### config.mk
export PLATFORM = ihp-sg13g2
export DESIGN_NAME = moving_sum_decoder_flat
export DESIGN_NICKNAME = d
export VERILOG_FILES = /design/src/rtl/moving_sum_decoder_if.sv /design/src/rtl/moving_sum_decoder.sv /design/src/flat_wrapper.sv
export SDC_FILE = /design/constraint.sdc
export NUM_CORES = 1
export LEC_CHECK = 0
export BUFFER_PORTS_ARGS = -buffer_cell sg13g2_buf_4
export CAP_MARGIN = 30
export CELL_PAD_IN_SITES_DETAIL_PLACEMENT = 1
export CELL_PAD_IN_SITES_GLOBAL_PLACEMENT = 1
export CORE_MARGIN = 20
export CORE_UTILIZATION = 50
export DETAILED_ROUTE_END_ITERATION = 10
export PLACE_DENSITY = 0.85
export SLEW_MARGIN = 20
export SYNTH_ARGS = -nofsm -noshare
export SYNTH_HDL_FRONTEND = slang
export SYNTH_SLANG_ARGS = --single-unit
export TNS_END_PERCENT = 1
### constraint.sdc
create_clock -name clk -period 2.78 [get_ports clk]
set_input_delay 0.278 -clock clk [delete_from_list [all_inputs] [get_ports clk]]
set_output_delay 0.278 -clock clk [all_outputs]
set_load 0.05 [all_outputs]
### src/rtl/moving_sum_decoder_if.sv
// -----------------------------------------------------------------------------
// moving_sum_decoder_if
//
// Purpose:
//   Groups the sample-link signals of moving_sum_decoder into one bundle.
//   The "master" side supplies window sums and the clear strobe and observes
//   the recovered samples. The "slave" side is the decoder.
//
// Signals:
//   clr        master -> slave  synchronous clear of all decoder state
//   sum_in     master -> slave  signed window sum from the averager (SUM_W)
//   sum_valid  master -> slave  sum_in valid this cycle, no backpressure
//   num        slave -> master  recovered signed sample (DATA_W)
//   num_valid  slave -> master  one-cycle pulse per accepted sum
//   err        slave -> master  range error indicator
//   busy_cnt   slave -> master  history write pointer, debug (LOG2_WIN)
// -----------------------------------------------------------------------------
interface moving_sum_decoder_if #(
    parameter int DATA_W   = 8,
    parameter int LOG2_WIN = 2,
    parameter int SUM_W    = DATA_W + LOG2_WIN
);
    logic                clr;
    logic [SUM_W-1:0]    sum_in;
    logic                sum_valid;
    logic [DATA_W-1:0]   num;
    logic                num_valid;
    logic                err;
    logic [LOG2_WIN-1:0] busy_cnt;

    modport master (
        output clr,
        output sum_in,
        output sum_valid,
        input  num,
        input  num_valid,
        input  err,
        input  busy_cnt
    );

    modport slave (
        input  clr,
        input  sum_in,
        input  sum_valid,
        output num,
        output num_valid,
        output err,
        output busy_cnt
    );
endinterface

### src/rtl/moving_sum_decoder.sv
// -----------------------------------------------------------------------------
// moving_sum_decoder
//
// Purpose:
//   Inverse of the moving-average datapath. Takes the running window sum S[n]
//   and rebuilds the raw signed sample stream using
//       x[n] = S[n] - S[n-1] + x[n-WIN]
//   with a circular history of the last WIN recovered samples. Reset state is
//   an all-zero window, identical to the averager's, so no priming is needed.
//
// Build option:
//   MOVING_SUM_DEC_SAT_EN  defined   : out-of-range samples saturate, err
//                                      pulses for one cycle, decoding goes on.
//                          undefined : out-of-range sample moves the FSM to
//                                      FAULT, err is sticky until clr/rst.
//
// Ports:
//   clk     system clock, all state on the rising edge
//   rst     asynchronous reset, active high
//   sum_if  moving_sum_decoder_if.slave
//             clr, sum_in, sum_valid            (inputs)
//             num, num_valid, err, busy_cnt     (outputs, all registered)
// -----------------------------------------------------------------------------
module moving_sum_decoder #(
    parameter int DATA_W   = 8,
    parameter int LOG2_WIN = 2,
    parameter int SUM_W    = DATA_W + LOG2_WIN
) (
    input  logic                  clk,
    input  logic                  rst,
    moving_sum_decoder_if.slave   sum_if
);

    localparam int WIN = 2 ** LOG2_WIN;
    // Width of the reconstruction sum: difference (SUM_W+1) plus one more
    // bit for adding the oldest sample back in.
    localparam int X_W = SUM_W + 2;

    typedef enum logic {
        ST_RUN   = 1'b0,
        ST_FAULT = 1'b1
    } state_t;

    // -------------------------------------------------------------------------
    // State
    // -------------------------------------------------------------------------
    state_t              r_state;
    logic [SUM_W-1:0]    r_prev_sum;
    logic [DATA_W-1:0]   r_hist [WIN];
    logic [LOG2_WIN-1:0] r_ptr;
    logic [DATA_W-1:0]   r_num;
    logic                r_num_valid;
    logic                r_err;

    // -------------------------------------------------------------------------
    // Combinational datapath
    // -------------------------------------------------------------------------
    state_t              w_state_nxt;
    logic [SUM_W:0]      w_diff;
    logic [DATA_W-1:0]   w_hist_rd;
    logic [X_W-1:0]      w_x;
    logic                w_in_range;
    logic                w_accept;
    logic [DATA_W-1:0]   w_hist_wdata;
    logic [DATA_W-1:0]   w_num_nxt;
    logic                w_num_valid_nxt;
    logic                w_err_nxt;
`ifdef MOVING_SUM_DEC_SAT_EN
    logic [DATA_W-1:0]   w_sat;
`endif

    // Oldest sample in the window; the slot is overwritten on the same edge,
    // so the value read here is always the pre-write one.
    assign w_hist_rd = r_hist[r_ptr];

    // Sign-extend both operands by one bit so the difference cannot wrap.
    assign w_diff = {sum_if.sum_in[SUM_W-1], sum_if.sum_in}
                  - {r_prev_sum[SUM_W-1], r_prev_sum};

    assign w_x = {w_diff[SUM_W], w_diff}
               + {{(X_W-DATA_W){w_hist_rd[DATA_W-1]}}, w_hist_rd};

    // x fits DATA_W bits signed exactly when every bit from the DATA_W sign
    // position upward is a copy of the sign.
    assign w_in_range = (&w_x[X_W-1:DATA_W-1]) | ~(|w_x[X_W-1:DATA_W-1]);

`ifdef MOVING_SUM_DEC_SAT_EN
    assign w_sat = w_x[X_W-1] ? {1'b1, {(DATA_W-1){1'b0}}}
                              : {1'b0, {(DATA_W-1){1'b1}}};
`endif

    // -------------------------------------------------------------------------
    // FSM next state and registered-output next values
    // -------------------------------------------------------------------------
    always_comb begin
        w_state_nxt     = r_state;
        w_num_nxt       = r_num;
        w_num_valid_nxt = 1'b0;
        w_err_nxt       = 1'b0;
        w_accept        = 1'b0;
        w_hist_wdata    = w_x[DATA_W-1:0];

        case (r_state)
            ST_RUN: begin
                if (sum_if.sum_valid) begin
                    if (w_in_range) begin
                        w_num_nxt       = w_x[DATA_W-1:0];
                        w_num_valid_nxt = 1'b1;
                        w_accept        = 1'b1;
                    end else begin
`ifdef MOVING_SUM_DEC_SAT_EN
                        w_hist_wdata    = w_sat;
                        w_num_nxt       = w_sat;
                        w_num_valid_nxt = 1'b1;
                        w_accept        = 1'b1;
                        w_err_nxt       = 1'b1;
`else
                        w_state_nxt     = ST_FAULT;
                        w_err_nxt       = 1'b1;
`endif
                    end
                end
            end
            ST_FAULT: begin
                // Input is ignored; only clr or rst recovers.
                w_err_nxt = 1'b1;
            end
            default: begin
                w_state_nxt = ST_RUN;
            end
        endcase
    end

    // -------------------------------------------------------------------------
    // FSM state register
    // -------------------------------------------------------------------------
    always_ff @(posedge clk or posedge rst) begin
        if (rst) begin
            r_state <= ST_RUN;
        end else if (sum_if.clr) begin
            r_state <= ST_RUN;
        end else begin
            r_state <= w_state_nxt;
        end
    end

    // -------------------------------------------------------------------------
    // Datapath registers. clr has priority over a coincident sum, which is
    // simply dropped.
    // -------------------------------------------------------------------------
    always_ff @(posedge clk or posedge rst) begin
        if (rst) begin
            r_prev_sum  <= '0;
            r_ptr       <= '0;
            r_num       <= '0;
            r_num_valid <= 1'b0;
            r_err       <= 1'b0;
            for (int unsigned i = 0; i < WIN; i++) begin
                r_hist[i] <= '0;
            end
        end else if (sum_if.clr) begin
            r_prev_sum  <= '0;
            r_ptr       <= '0;
            r_num       <= '0;
            r_num_valid <= 1'b0;
            r_err       <= 1'b0;
            for (int unsigned i = 0; i < WIN; i++) begin
                r_hist[i] <= '0;
            end
        end else begin
            r_num       <= w_num_nxt;
            r_num_valid <= w_num_valid_nxt;
            r_err       <= w_err_nxt;
            if (w_accept) begin
                r_hist[r_ptr] <= w_hist_wdata;
                r_ptr         <= r_ptr + LOG2_WIN'(1);
                r_prev_sum    <= sum_if.sum_in;
            end
        end
    end

    // -------------------------------------------------------------------------
    // Outputs
    // -------------------------------------------------------------------------
    assign sum_if.num       = r_num;
    assign sum_if.num_valid = r_num_valid;
    assign sum_if.err       = r_err;
    assign sum_if.busy_cnt  = r_ptr;

endmodule

### src/flat_wrapper.sv
// flat-port wrapper written by rule: the top's interface ports become plain ports
module moving_sum_decoder_flat 
#(
    parameter int DATA_W   = 8,
    parameter int LOG2_WIN = 2,
    parameter int SUM_W    = DATA_W + LOG2_WIN
)
  (clk, rst, sum_if_clr, sum_if_sum_in, sum_if_sum_valid, sum_if_num, sum_if_num_valid, sum_if_err, sum_if_busy_cnt);
  moving_sum_decoder_if #(.DATA_W(DATA_W), .LOG2_WIN(LOG2_WIN), .SUM_W(SUM_W)) sum_if_i ();
  input  logic clk;
  input  logic rst;
  input wire logic [$bits(sum_if_i.clr)-1:0] sum_if_clr;
  input wire logic [$bits(sum_if_i.sum_in)-1:0] sum_if_sum_in;
  input wire logic [$bits(sum_if_i.sum_valid)-1:0] sum_if_sum_valid;
  output wire logic [$bits(sum_if_i.num)-1:0] sum_if_num;
  output wire logic [$bits(sum_if_i.num_valid)-1:0] sum_if_num_valid;
  output wire logic [$bits(sum_if_i.err)-1:0] sum_if_err;
  output wire logic [$bits(sum_if_i.busy_cnt)-1:0] sum_if_busy_cnt;
  assign sum_if_i.clr = sum_if_clr;
  assign sum_if_i.sum_in = sum_if_sum_in;
  assign sum_if_i.sum_valid = sum_if_sum_valid;
  assign sum_if_num = sum_if_i.num;
  assign sum_if_num_valid = sum_if_i.num_valid;
  assign sum_if_err = sum_if_i.err;
  assign sum_if_busy_cnt = sum_if_i.busy_cnt;
  moving_sum_decoder #(.DATA_W(DATA_W), .LOG2_WIN(LOG2_WIN), .SUM_W(SUM_W)) u_core (.clk(clk), .rst(rst), .sum_if(sum_if_i));
endmodule
==> flow_results.org, run 1 <==
** Yosys
- Yosys instantiated no cell more often than sg13g2_mux2_1.
- For this run, the number of Yosys warnings is 1.
- Avg Synthesized Cell Area :: 16.7 um2
- The number of nets handed over by synthesis was 429.
- The cell count after synthesis came out at 415.
- Area share of the largest cell type after synthesis :: 38.2%
- Count of distinct cell types in the synthesized netlist :: 32
- After synthesis, the cell types taking the most area are sg13g2_dfrbpq_1, sg13g2_mux2_1, sg13g2_xnor2_1.
- Post-synthesis instance area :: 0.00692 mm2
- Register area share after synthesis :: 38.2%
- Ranking of synthesized cells by instance count :: sg13g2_mux2_1, sg13g2_dfrbpq_1, sg13g2_nor2b_1
- Register bit count reported by yosys :: 54
- For this run, the leading register cell type out of synthesis is sg13g2_dfrbpq_1.
- Of all cell types, the one taking the most synthesized area is sg13g2_dfrbpq_1.

** Worst setup path
- Critical Path AT :: 2.76 ns
- Startpoint Class :: register
- The setup path with the least slack is of type register to register.
- For flop-to-flop paths, the worst setup slack is 0.14 ns.
- Worst reg2reg endpoint :: u_core.sum_if.num[3]
- The worst register-to-register path begins at u_core.sum_if.busy_cnt[0].
- STA puts the critical path data required time at 2.90 ns.
- R2r worst-path depth :: 15
- STA classifies the critical path endpoint as a register.
- In this run the worst path has a maximum fanout of 7.

** Placed design
- Routability-driven placement finished with a final weighted congestion of 0.469.
- Post-placement setup slack :: -0.0597 ns
- Post-place instance area :: 0.00732 mm2
- Counting tap cells, the placed design contains a total of 453 instances.
- The wire-length estimate of the detail-placed layout is 10500 um.
- Port buffering added 25 buffers.

** Floorplan
- Initial core utilization :: 52.1%
- 26 I/O pins were placed.
- Die area :: 0.0249 mm2
- Across the placement rows, the number of tap cells is 0.
- DIE HEIGHT :: 158 um
- The floorplan has 30 rows.
- Die outline width :: 158 um
- The core region is 0.0133 mm2.

** Run
- Count of maximum capacitance violations :: 0

** Route
- Drt first pass iters :: 4
- Number of DRC violations after detailed routing :: 0
- The routed design has 13700 um of wire.
- Antenna viol nets, final :: 0
- Total via count after detailed routing :: 3179
- Via-per-instance ratio :: 6.60
- Routed WL per cell :: 28.5 um
- Initial DRC count :: 165

** Clocking
- Clock-pin slew on the worst setup and hold paths :: 0.06 ns
- Clock latency on the worst-skew pair, taken at its later pin, is 0.24 ns.
- Maximum buffer depth of the clock tree :: 2
- Number of buffers created by CTS :: 9
- TritonCTS built the clock tree.
- CTS H-tree depth :: 3
- The tree is rooted in a sg13g2_buf_4.
- Number of clock sinks :: 54

** Status
- The flow ran to the end, and the final reports show no timing, DRC or antenna violations.

** Finish
- Post-Layout Cell Count :: 482
- After the last flow step, the layout net total stands at 496.
- Of the cells placed in the final design, the portion with a size suffix greater than 1 is 12.4%.
- The number of antenna diodes in the final layout is 0.
- Post-synthesis to final-layout area growth :: 10.6%
- Fill cells in the final layout number 881.
- Final cell area excluding filler cells :: 0.00766 mm2

** STA
- Number of pins exceeding their max-slew limit in the final report :: 0
- Post-layout min period :: 2.64 ns
- On the final layout, the worst clock skew is 0.00681 ns.
- Final hold analysis gives a worst-case slack of 0.227 ns.
- Fin. Hold Viols :: 0
- Share of the clock period used by the worst path :: 95.1%
- Setup slack closes at 0.136 ns.
- Setup violations remaining at the end of the flow were counted as 0.
- Total negative setup slack :: 0 ns
- The number of max-fanout violations in the final report came to 0.
- Derived from the worst setup path, the maximum achievable clock frequency is 378 MHz.
- The worst pin sits at a relative slew slack of 89.1%.
- Least-Margin Pin Slew :: 0.274 ns

** GRT
- Total Routing Usage GR :: 7.57%
- The via count of the first global-routing pass is 3279.
- Sum of overflow across all layers after global routing :: 0
- Entering global routing, the biggest net connects 9 pins.
- The number of antenna violations at the first check in global routing was 0.
- Wire length of the first global-routing pass :: 21400 um

** Power and ir drop
- Total power divided by cell area :: 277 mW/mm2
- For this design the static power due to leakage is 0.340 uW.
- VDD sags by at most 2.42 mV.

** Hold path
- Path type of the worst min-delay path :: input pin to register
- The worst hold path passes through 3 cells.
- The worst hold path begins at sum_if_sum_valid.
- Worst Hold Path EP :: u_core.sum_if.err
## stage by stage
step	utilization (%)	power, uW
2_1_floorplan	-	1660
3_3_place_gp	55.1	1780
3_5_place_dp	55.1	1800
4_1_cts	56.2	2090
5_1_grt	57.7	2220
6_report	57.7	2120
## area by class of cell
class	instances	area, um2	area share (%)
multi-input combinational	313	3870	50.5
sequential	54	2650	34.6
timing repair buffer	83	885	11.6
clock buffer	9	131	1.71
inverter	21	114	1.49
clock inverter	2	10.9	0.142
## power breakdown
group / switching [uW] / internal [uW] / total [uW]
logic: 379 / 317 / 695
clock network: 170 / 122 / 292
registers: 23.7 / 1110 / 1130
## layout by cell type (no fill, tap or decap), types with 5 or more instances in the layout
| master | n |
|---|---|
| sg13g2_a21o_1 | 5 |
| sg13g2_a21oi_1 | 14 |
| sg13g2_a221oi_1 | 6 |
| sg13g2_and3_1 | 5 |
| sg13g2_buf_1 | 43 |
| sg13g2_buf_2 | 8 |
| sg13g2_buf_4 | 37 |
| sg13g2_dfrbpq_1 | 52 |
| sg13g2_inv_1 | 23 |
| sg13g2_mux2_1 | 55 |
| sg13g2_mux4_1 | 9 |
| sg13g2_nand2_1 | 21 |
| sg13g2_nand2b_1 | 9 |
| sg13g2_nand3_1 | 5 |
| sg13g2_nor2_1 | 41 |
| sg13g2_nor2b_1 | 46 |
| sg13g2_nor3_1 | 5 |
| sg13g2_nor4_1 | 5 |
| sg13g2_o21ai_1 | 22 |
| sg13g2_xnor2_1 | 29 |
| sg13g2_xor2_1 | 5 |
## cells by family (layout without fill, tap and decap cells)
logic type / count (synthesis) / in the layout / share of synthesized area (%)
simple gates: 161 / 161 / 21.1
compound gates: 54 / 54 / 7.91
buf+inv: 48 / 115 / 6.29
mux: 64 / 64 / 19.4
xor+xnor: 34 / 34 / 7.13
flops: 54 / 54 / 38.2
## worst max-delay path, stage by stage (launching register included)
cell and delay, ns:
sg13g2_dfrbpq_2 0.26, sg13g2_buf_2 0.14, sg13g2_mux4_1 0.31, sg13g2_buf_1 0.13, sg13g2_mux2_1 0.17, sg13g2_xnor2_1 0.12, sg13g2_nand2_1 0.13, sg13g2_a221oi_1 0.16
sg13g2_and3_1 0.15, sg13g2_or3_1 0.10, sg13g2_a221oi_1 0.11, sg13g2_o21ai_1 0.14, sg13g2_buf_4 0.15, sg13g2_buf_2 0.15, sg13g2_buf_2 0.13, sg13g2_mux2_1 0.17
## what timing repair did
| action | in CTS | in global routing |
|---|---|---|
| endpoints found under the setup margin | 39 | 51 |
| pin swaps | 0 | 8 |
| setup buffers | 0 | 18 |
| hold buffers | 0 | 0 |
| resized for setup | 1 | 8 |
## sequential cells by signal (all words and copies together) (netlist names)
signal,cells
u_core.sum_if.busy_cnt,2
u_core.sum_if.num,8
u_core.sum_if.num_valid,1
u_core.r_prev_sum,10
u_core.sum_if.err,1
u_core.r_hist,32
## routing by layer
layer / part of all wire (%) / wire [um] / global-route usage [%] / vias to the layer above
Metal1: - / - / - / 1610
Metal2: 58 / 7980 / 20.2 / 1523
Metal3: 40 / 5440 / 11.2 / 46
Metal4: 2.3 / 318 / 0 / 0
Metal5: 0 / 0 / 0 / -
## worst max-delay path by stage
stage                         startpoint                    to  slack [ns]  cells past startpoint
2_1_floorplan  u_core.sum_if.busy_cnt[0]      u_core.r_hist[0]        0.26                     15
3_3_place_gp   u_core.sum_if.busy_cnt[0]  u_core.sum_if.num[5]        0.04                     14
3_5_place_dp   u_core.sum_if.busy_cnt[0]     u_core.r_hist[22]       -0.06                     14
4_1_cts        u_core.sum_if.busy_cnt[1]  u_core.sum_if.num[3]        0.02                     14
5_1_grt        u_core.sum_if.busy_cnt[0]  u_core.sum_if.num[3]       -0.05                     14
6_report       u_core.sum_if.busy_cnt[0]  u_core.sum_if.num[3]        0.14                     15
(Power assumes the default switching activity.)
==> run 2: changes to the inputs <==
Settings changed: CORE_MARGIN 20 to 30.
==> run 2 against run 1 <==
Count of clock-buffer cells in the layout is the same. Via count is 0.63% lower. Critical path depth grew 1. Power down 0.55%. Die area up 27%. Routed wire length grew 0.99%. Core utilization fell by 2.6 points.
==> flow_results.org, run 2 (synthesis results as in run 1) <==
** Status
- Outcome :: complete, no violations

** Floorplan
- The die is 178 um tall.
- For this configuration, the core starts out at a cell density of 50.4%.
- The region available for standard cell placement spans 0.0137 mm2.
- Total I/O pin count :: 26
- Num rows :: 31
- The die covers 0.0316 mm2.
- The floorplan step set the die width to 178 um.
- Taps Inserted :: 0

** Worst setup path
- Startpoint Class :: register
- For this run, the slowest stage of the critical path takes 0.28 ns.
- Critical Path AT :: 2.78 ns
- In this run the worst path has a maximum fanout of 8.
- Buffer and inverter count on the worst path :: 5
- The critical path runs through a total of 16 cells.
- The worst setup path is of the register to register kind.
- In this run the critical register-to-register path is launched from u_core.sum_if.busy_cnt[0].
- The worst register-to-register path has a depth of 16.
- Worst reg2reg endpoint :: u_core.r_hist[20]
- Kind of cell adding the most delay to the critical path :: compound AO/OA/AOI/OAI gates
- Slowest cell on crit path :: sg13g2_mux4_1
- At the worst endpoint, the required time is 2.90 ns.
- Walking the worst path, the cells encountered are buf_4 -> mux4_1 -> xnor2_1 -> a21o_1 -> a22oi_1 -> or4_1 -> buf_1 -> a22oi_1 -> nand3b_1 -> a221oi_1 -> o21ai_1 -> buf_2 -> buf_8 -> nand3b_1 -> buf_4 -> mux2_1.
- Across all register-to-register paths, the minimum setup slack is 0.12 ns.
- The worst setup path is captured at a register.

** GRT
- Sum of overflow across all layers after global routing :: 0
- Total Routing Usage GR :: 5.96%
- Metal2 Usage GRT :: 15.6%
- GRT Metal3 Usage :: 8.96%
- The number of antenna violations at the first check in global routing is 0.
- Wire length of the first global-routing pass :: 21800 um
- The global routing stage identified its most utilized layer as Metal2.
- Metal4 Use GR :: 0%
- Via count of the first global-routing pass :: 3304
- Pin count of the biggest net entering global routing :: 9

** Placed design
- Once placement finished, the instance area stood at 0.00731 mm2.
- Detailed placement finished with a half-perimeter wire length of 10500 um.
- Counting tap cells, the placed design contains a total of 453 instances.
- Routability-driven placement finished with a final weighted congestion of 0.487.
- Count of buffers inserted at the top-level ports :: 25

** Route
- The pre-antenna-repair detailed-routing pass consisted of 4 iterations.
- Number of DRC violations after detailed routing :: 0
- Total via count after detailed routing :: 3159
- Length of routed Metal4 wiring :: 287 um
- Metal2 layer wirelength in the final routing :: 7950 um
- In this run the remaining antenna-violating nets after routing total 0.
- Summed over all layers, the routed wires come to 13900 um.
- Sum of Metal3 wire segment lengths after detailed routing :: 5650 um
- Initial DRC count :: 153
- Via-per-instance ratio :: 6.69
- Routed WL per cell :: 29.4 um

** Finish
- Flip-flop count of the largest register, all copies and words added :: 32
- Measured on the finished design, the core utilization comes to 55.1%.
- Final cell area excluding filler cells :: 0.00756 mm2
- After the flow finishes, the layout carries non-filler instances totaling 472.
- u_core.r_hist holds more flip-flops than any other register.
- Final net count :: 486
- Total inserted antenna cells :: 0
- Commonest non-fill, non-tap cell in the layout :: sg13g2_mux2_1
- Post-synthesis to final-layout area growth :: 9.17%
- Most frequent cells in the layout :: sg13g2_mux2_1, sg13g2_dfrbpq_1, sg13g2_nor2b_1, sg13g2_nor2_1, sg13g2_buf_4
- Of the cells placed in the final design, the portion with a size suffix greater than 1 is 11.7%.
- The layout has 921 filler cells.

** Hold path
- The min-delay analysis places its worst path in the category input pin to register.
- Worst hold path depth :: 3
- In this run the most critical hold path is launched from sum_if_sum_valid.
- The worst hold path terminates at u_core.sum_if.err.

** Power and ir drop
- Overall power consumption :: 2110 uW
- In this run the power density over the cells is 279 mW/mm2.
- Summed over all cells, the static leakage comes to 0.377 uW.
- Peak supply drop :: 3.91 mV

** Clocking
- Number of clock sinks :: 54
- CTS placed an instance of sg13g2_buf_4 at the clock tree root.
- Buffers inserted during clock tree synthesis total 9.
- Maximum buffer depth of the clock tree :: 2
- TritonCTS built the clock tree.
- The clock reaches the later pin of the worst-skew pair after 0.24 ns.
- CTS H-tree depth :: 3
- Clock-pin slew on the worst setup and hold paths :: 0.05 ns

** STA
- Least-Margin Pin Slew :: 0.292 ns
- The number of endpoints with negative hold slack in the final report came to 0.
- Post-layout min period :: 2.66 ns
- RSZ-0062 raised after global routing :: yes
- The number of max-fanout violations in the final report was 0.
- The final critical path takes up 95.5% of the cycle.
- Relative slew slack :: 88.4%
- Count of final setup violators :: 0
- Maximum operating frequency :: 377 MHz
- Clock skew on the completed layout was measured at 0.00405 ns.
- The max-slew violation total from the final report is 0.

** Run
- Count of maximum capacitance violations :: 0
run 2: final cells by class:
class / count / area (um2) / share of cell area, %
Multi-Input combinational cell: 313 / 3860 / 51.0
Sequential cell: 54 / 2650 / 35.0
Inverter: 21 / 114 / 1.51
Timing Repair Buffer: 73 / 800 / 10.6
Clock inverter: 2 / 10.9 / 0.144
Clock buffer: 9 / 131 / 1.73
run 2: worst reg2reg max path, stage delays in order, from the launching register on:
cell	delay (ns)
sg13g2_dfrbpq_1	0.20
sg13g2_buf_4	0.14
sg13g2_mux4_1	0.28
sg13g2_xnor2_1	0.16
sg13g2_a21o_1	0.18
sg13g2_a22oi_1	0.08
sg13g2_or4_1	0.22
sg13g2_buf_1	0.13
sg13g2_a22oi_1	0.11
sg13g2_nand3b_1	0.13
sg13g2_a221oi_1	0.19
sg13g2_o21ai_1	0.10
sg13g2_buf_2	0.10
sg13g2_buf_8	0.09
sg13g2_nand3b_1	0.13
sg13g2_buf_4	0.15
sg13g2_mux2_1	0.15
run 2: report_power, final:
part | switching [uW] | internal (uW)
Combinational | 377 | 308
Clock | 174 | 122
Sequential | 20.0 | 1110
Total | 570 | 1540
run 2: worst max-delay path by stage:
stage | endpoint | start | slack [ns]
2_1_floorplan | u_core.r_hist[0] | u_core.sum_if.busy_cnt[0] | 0.26
4_1_cts | u_core.r_hist[20] | u_core.sum_if.busy_cnt[0] | 0.07
3_5_place_dp | u_core.r_hist[20] | u_core.sum_if.busy_cnt[0] | 0.09
5_1_grt | u_core.r_hist[20] | u_core.sum_if.busy_cnt[0] | -0.06
6_report | u_core.r_hist[20] | u_core.sum_if.busy_cnt[0] | 0.12
3_3_place_gp | u_core.r_hist[17] | u_core.sum_if.busy_cnt[0] | 0.21
run 2: timing repair:
action                                  CTS  global route
setup buffers                             0             8
endpoints found under the setup margin    0            51
hold buffers                              0             0
resized for setup                         0             9
run 2: metal layers:
| layer | vias up | part of all wire (%) |
|---|---|---|
| Metal1 | 1588 | - |
| Metal2 | 1528 | 57 |
| Metal3 | 43 | 41 |
| Metal4 | 0 | 2.1 |
| Metal5 | - | 0 |
run 2: through the flow:
stage	TNS [ns]	hold WS, ns	worst slack (ns)
finish	0	0.237	0.125
detailed placement	0	0.307	0.0924
CTS	0	0.224	0.0688
floorplan	0	0.361	0.262
global placement	0	0.299	0.212
global route	-0.616	0.235	-0.0630
==> run 3: changes to the inputs <==
Settings changed: ABC_AREA set to 1, CORE_UTILIZATION 50 to 48, CTS_BUF_LIST set to sg13g2_buf_4 sg13g2_buf_8, GPL_TIMING_DRIVEN set to 0, PLACE_DENSITY 0.85 to 0.86.
==> run 3 against run 2 <==
The run now ends with setup timing unresolved. Routed wire length is 19% higher. Largest cell class unchanged. Via count is 8.5% higher. Critical path depth is 14 higher. Hold slack worse by 0.033 ns. Sequential share of layout area is 0.34 points higher. Sequential cell count stayed put.
==> flow_results.org, run 3 <==
** Clocking
- Cell at the root of the clock tree :: sg13g2_buf_4
- The H-tree was split into 3 levels.
- Clock tree synthesis inserted a total of 9 buffers.
- Number of clock sinks :: 54
- Clock-pin slew on the worst setup and hold paths :: 0.06 ns
- The clock passes through at most 2 buffers.
- Clk Latency, worst-skew pair :: 0.24 ns
- CTS tree :: built

** Worst setup path
- Worst reg2reg endpoint :: u_core.r_hist[30]
- The worst setup path is of the register to register kind.
- In this run the register-to-register setup slack is -0.14 ns.
- On the worst path, the slowest cell contributes a delay of 0.21 ns.
- Most common cell on crit path :: sg13g2_nand2_2
- Launch instance of the worst register-to-register path :: u_core.sum_if.busy_cnt[1]
- Data required time at the worst endpoint :: 2.90 ns
- Along the worst path, the maximum fanout reaches 8.
- Critical Path AT :: 3.05 ns
- Among all stages on the critical path, the largest delay is contributed by sg13g2_dfrbpq_2.
- STA classifies the critical path startpoint as a register.
- R2r worst-path depth :: 30
- STA classifies the critical path endpoint as a register.

** Route
- Initial DRC count :: 192
- After detailed routing, the wire length on Metal2 is 9250 um.
- Length of routed Metal4 wiring :: 483 um
- Antenna viol nets, final :: 0
- Wires add up to 16500 um.
- In the routed design, unresolved DRC markers number 0.
- Dividing the detail-routed wire length by the instance count gives 30.7 um.
- Total via count after detailed routing :: 3427
- Via-per-instance ratio :: 6.36
- Sum of Metal3 wire segment lengths after detailed routing :: 6750 um
- Drt first pass iters :: 6

** GRT
- Antenna violations before repair :: 0
- After global routing the overflow that remains totals 0.
- Total Routing Usage GR :: 6.84%
- Wire length of the first global-routing pass :: 22700 um
- The via count of the first global-routing pass came to 3340.
- Pin count of the biggest net entering global routing :: 9

** Yosys
- In this run, distinct cell masters in the synthesized netlist total 28.
- Counting every net in the synthesized netlist gives 433.
- After synthesis, the largest family of logic cells by area is simple AND/OR/NAND/NOR gates.
- Dividing the synthesized area by the synthesized cell count gives 14.1 um2.
- Synth Instances :: 419
- The synthesized netlist devotes 6.14% of its cell area to XOR and XNOR gates.
- Synthesized-area fraction occupied by and/or/nand/nor cells :: 33.8%
- For this run, the register share of the synthesized area comes to 44.8%.
- Register bit count reported by yosys :: 54
- The share of synthesized area in the top cell type comes to 44.8%.
- For this run, the number of Yosys warnings is 1.
- Most frequent cell after synthesis :: sg13g2_nand2_1
- Top cells by area in the synthesized netlist :: sg13g2_dfrbpq_1, sg13g2_nand2_1, sg13g2_nand3_1
- Ys flop type :: sg13g2_dfrbpq_1
- Ranking of synthesized cells by instance count :: sg13g2_nand2_1, sg13g2_nand3_1, sg13g2_dfrbpq_1
- Proportion of synthesized area in mux cells :: 0%
- The synthesized netlist devotes 8.04% of its cell area to compound gates.
- The cell area that synthesis handed to floorplanning was 0.00591 mm2.
- The biggest area contributor in the post-synthesis netlist is sg13g2_dfrbpq_1.

** STA
- Fin. Hold Viols :: 0
- Dividing the final minimum period by the clock period gives 105%.
- Number of pins exceeding their max-slew limit in the final report :: 0
- Based on the critical path, the design can be clocked at up to 342 MHz.
- Setup repair after global routing could not meet its margin everywhere.
- The number of max-fanout violations in the final report was 0.
- Setup violations remaining at the end of the flow were counted as 51.
- The clock arrives with 0.0152 ns of skew.
- Least-Margin Pin Slew :: 0.412 ns
- Summed over all failing endpoints, the final setup total negative slack is -3.98 ns.
- Post-layout min period :: 2.92 ns
- Post-route worst setup slack :: -0.144 ns
- Relative slew slack :: 83.6%

** Floorplan
- For this configuration, the core starts out at a cell density of 48.8%.
- Die outline width :: 171 um
- During tapcell insertion the tool placed 0 well taps.
- DIE HEIGHT :: 171 um
- In this run the core area contains 29 standard-cell rows.
- Placeable core region :: 0.0121 mm2
- 26 I/O pins were placed.
- Die area :: 0.0292 mm2

** Hold path
- In this run the worst hold path is classified as input pin to register.
- Worst hold path depth :: 3
- Worst Hold Path EP :: u_core.r_prev_sum[4]
- Min-Delay Startpoint :: sum_if_sum_in[4]

** Power and ir drop
- The internal power of the cells totals 2620 uW.
- Net switching is 41.1% of the power.
- Power share of the sequential group :: 32.2%
- After layout, the design draws a total of 4440 uW.
- The share of total power dissipated in combinational logic is 60.9%.
- Total power divided by cell area :: 592 mW/mm2
- VDD sags by at most 7.31 mV.
- The clock network is responsible for 6.9% of the overall power.
- The analysis attributes to net switching a power of 1820 uW.
- Leakage power :: 0.274 uW

** Finish
- Post-Layout Cell Count :: 539
- Share of the core filled with cells in the final layout :: 61.9%
- The top cell types in the final layout, fill and taps aside, are sg13g2_buf_1, sg13g2_nand3_1, sg13g2_nand2_1, sg13g2_nand2_2, sg13g2_dfrbpq_1.
- Flip-flop count of the largest register, all copies and words added :: 32
- Layout cell share with drive strength beyond 1 :: 24.9%
- Post-synthesis to final-layout area growth :: 26.9%
- Ranked by flip-flop count, first place goes to u_core.r_hist.
- Number of filler cells placed in the layout :: 836
- Total inserted antenna cells :: 0
- Leaving out fill and tap cells, the most frequent cell in the layout is sg13g2_buf_1.
- Final net count :: 553

** Placed design
- Final HPWL DP :: 10800 um
- Prior to clock tree synthesis, the placed netlist has a worst setup slack of -0.504 ns.
- Port buffering added 25 buffers.
- Counting tap cells, the placed design contains a total of 469 instances.
- The congestion estimate from routability-driven global placement came to 0.472.

** Run
- Count of maximum capacitance violations :: 0

** Status
- Violations in the final reports :: setup timing
- The run finished, with violations left.
## run 3: cell types whose count changed in the layout (fill, tap and decap cells not counted), sizes merged, moves of 9 or more
| cell | before | now |
|---|---|---|
| buf | 82 | 137 |
| nand3 | 5 | 69 |
| mux4 | 9 | 0 |
| xnor2 | 29 | 18 |
| a21oi | 17 | 5 |
| inv | 23 | 37 |
| nand2 | 21 | 122 |
| nor2 | 41 | 15 |
| mux2 | 55 | 0 |
| nor2b | 46 | 15 |
## run 3: layout make-up
cell class                 count  area (um2)  area share [%]
multi-input combinational    311        3010            40.1
timing repair buffer         110        1220            16.2
inverter                      35         212            2.83
sequential                    54        2650            35.3
clock buffer                   9         131            1.74
buffer                        18         269            3.58
clock inverter                 2        10.9           0.145
## run 3: worst max-delay path by stage
| stage | endpoint | startpoint |
|---|---|---|
| 2_1_floorplan | u_core.r_prev_sum[0] | u_core.sum_if.busy_cnt[1] |
| 3_3_place_gp | u_core.sum_if.busy_cnt[0] | u_core.sum_if.busy_cnt[1] |
| 6_report | u_core.r_hist[30] | u_core.sum_if.busy_cnt[1] |
| 3_5_place_dp | u_core.sum_if.num[2] | u_core.sum_if.busy_cnt[1] |
| 4_1_cts | u_core.sum_if.num[2] | u_core.sum_if.busy_cnt[0] |
| 5_1_grt | u_core.r_hist[24] | u_core.sum_if.busy_cnt[1] |
## run 3: through the flow
step,hold WS [ns],area [um2]
2_1_floorplan,0.266,5910
3_3_place_gp,0.274,6270
3_5_place_dp,0.283,6450
4_1_cts,0.198,6910
5_1_grt,0.175,7500
6_report,0.204,7500
## run 3: cell families (layout without fill, tap and decap cells)
kind of cell	count (synthesis)	after routing
buffers and inverters	54	174
xor gates and xnor gates	25	25
AOI/OAI and AO/OA	48	48
and+or+nand+nor	238	238
DFF	54	54
## run 3: power by group through the flow
stage                     registers (uW)  clock network, uW  logic [uW]
final                               1430                308        2700
after global routing                1440                337        2940
after CTS                           1420                307        2100
after detailed placement            1440                  0        1830
after global placement              1430                  0        1690
after floorplan                     1510                  0        1250
## run 3: worst max-delay path, delay by kind of cell (launching register included)
kind / cells / cell delay (ns)
simple gates: 23 / 1.80
xor+xnor: 2 / 0.32
buf+inv: 4 / 0.31
flops: 1 / 0.21
compound gates: 1 / 0.15
## run 3: what timing repair did
item                       4_1_cts  5_1_grt
hold buffers                     0        0
pin swaps                        7       27
hold endpoints to repair         0        0
setup buffers                   34       34
setup endpoints to repair       47       53
gates resized for setup         19       75
## run 3: layer usage
layer | vias up | global-route usage (%) | share of wire, %
Metal5 | - | 0 | 0.28
Metal4 | 4 | 0.124 | 2.9
Metal3 | 98 | 10.3 | 41
Metal2 | 1679 | 17.7 | 56
Metal1 | 1646 | - | -
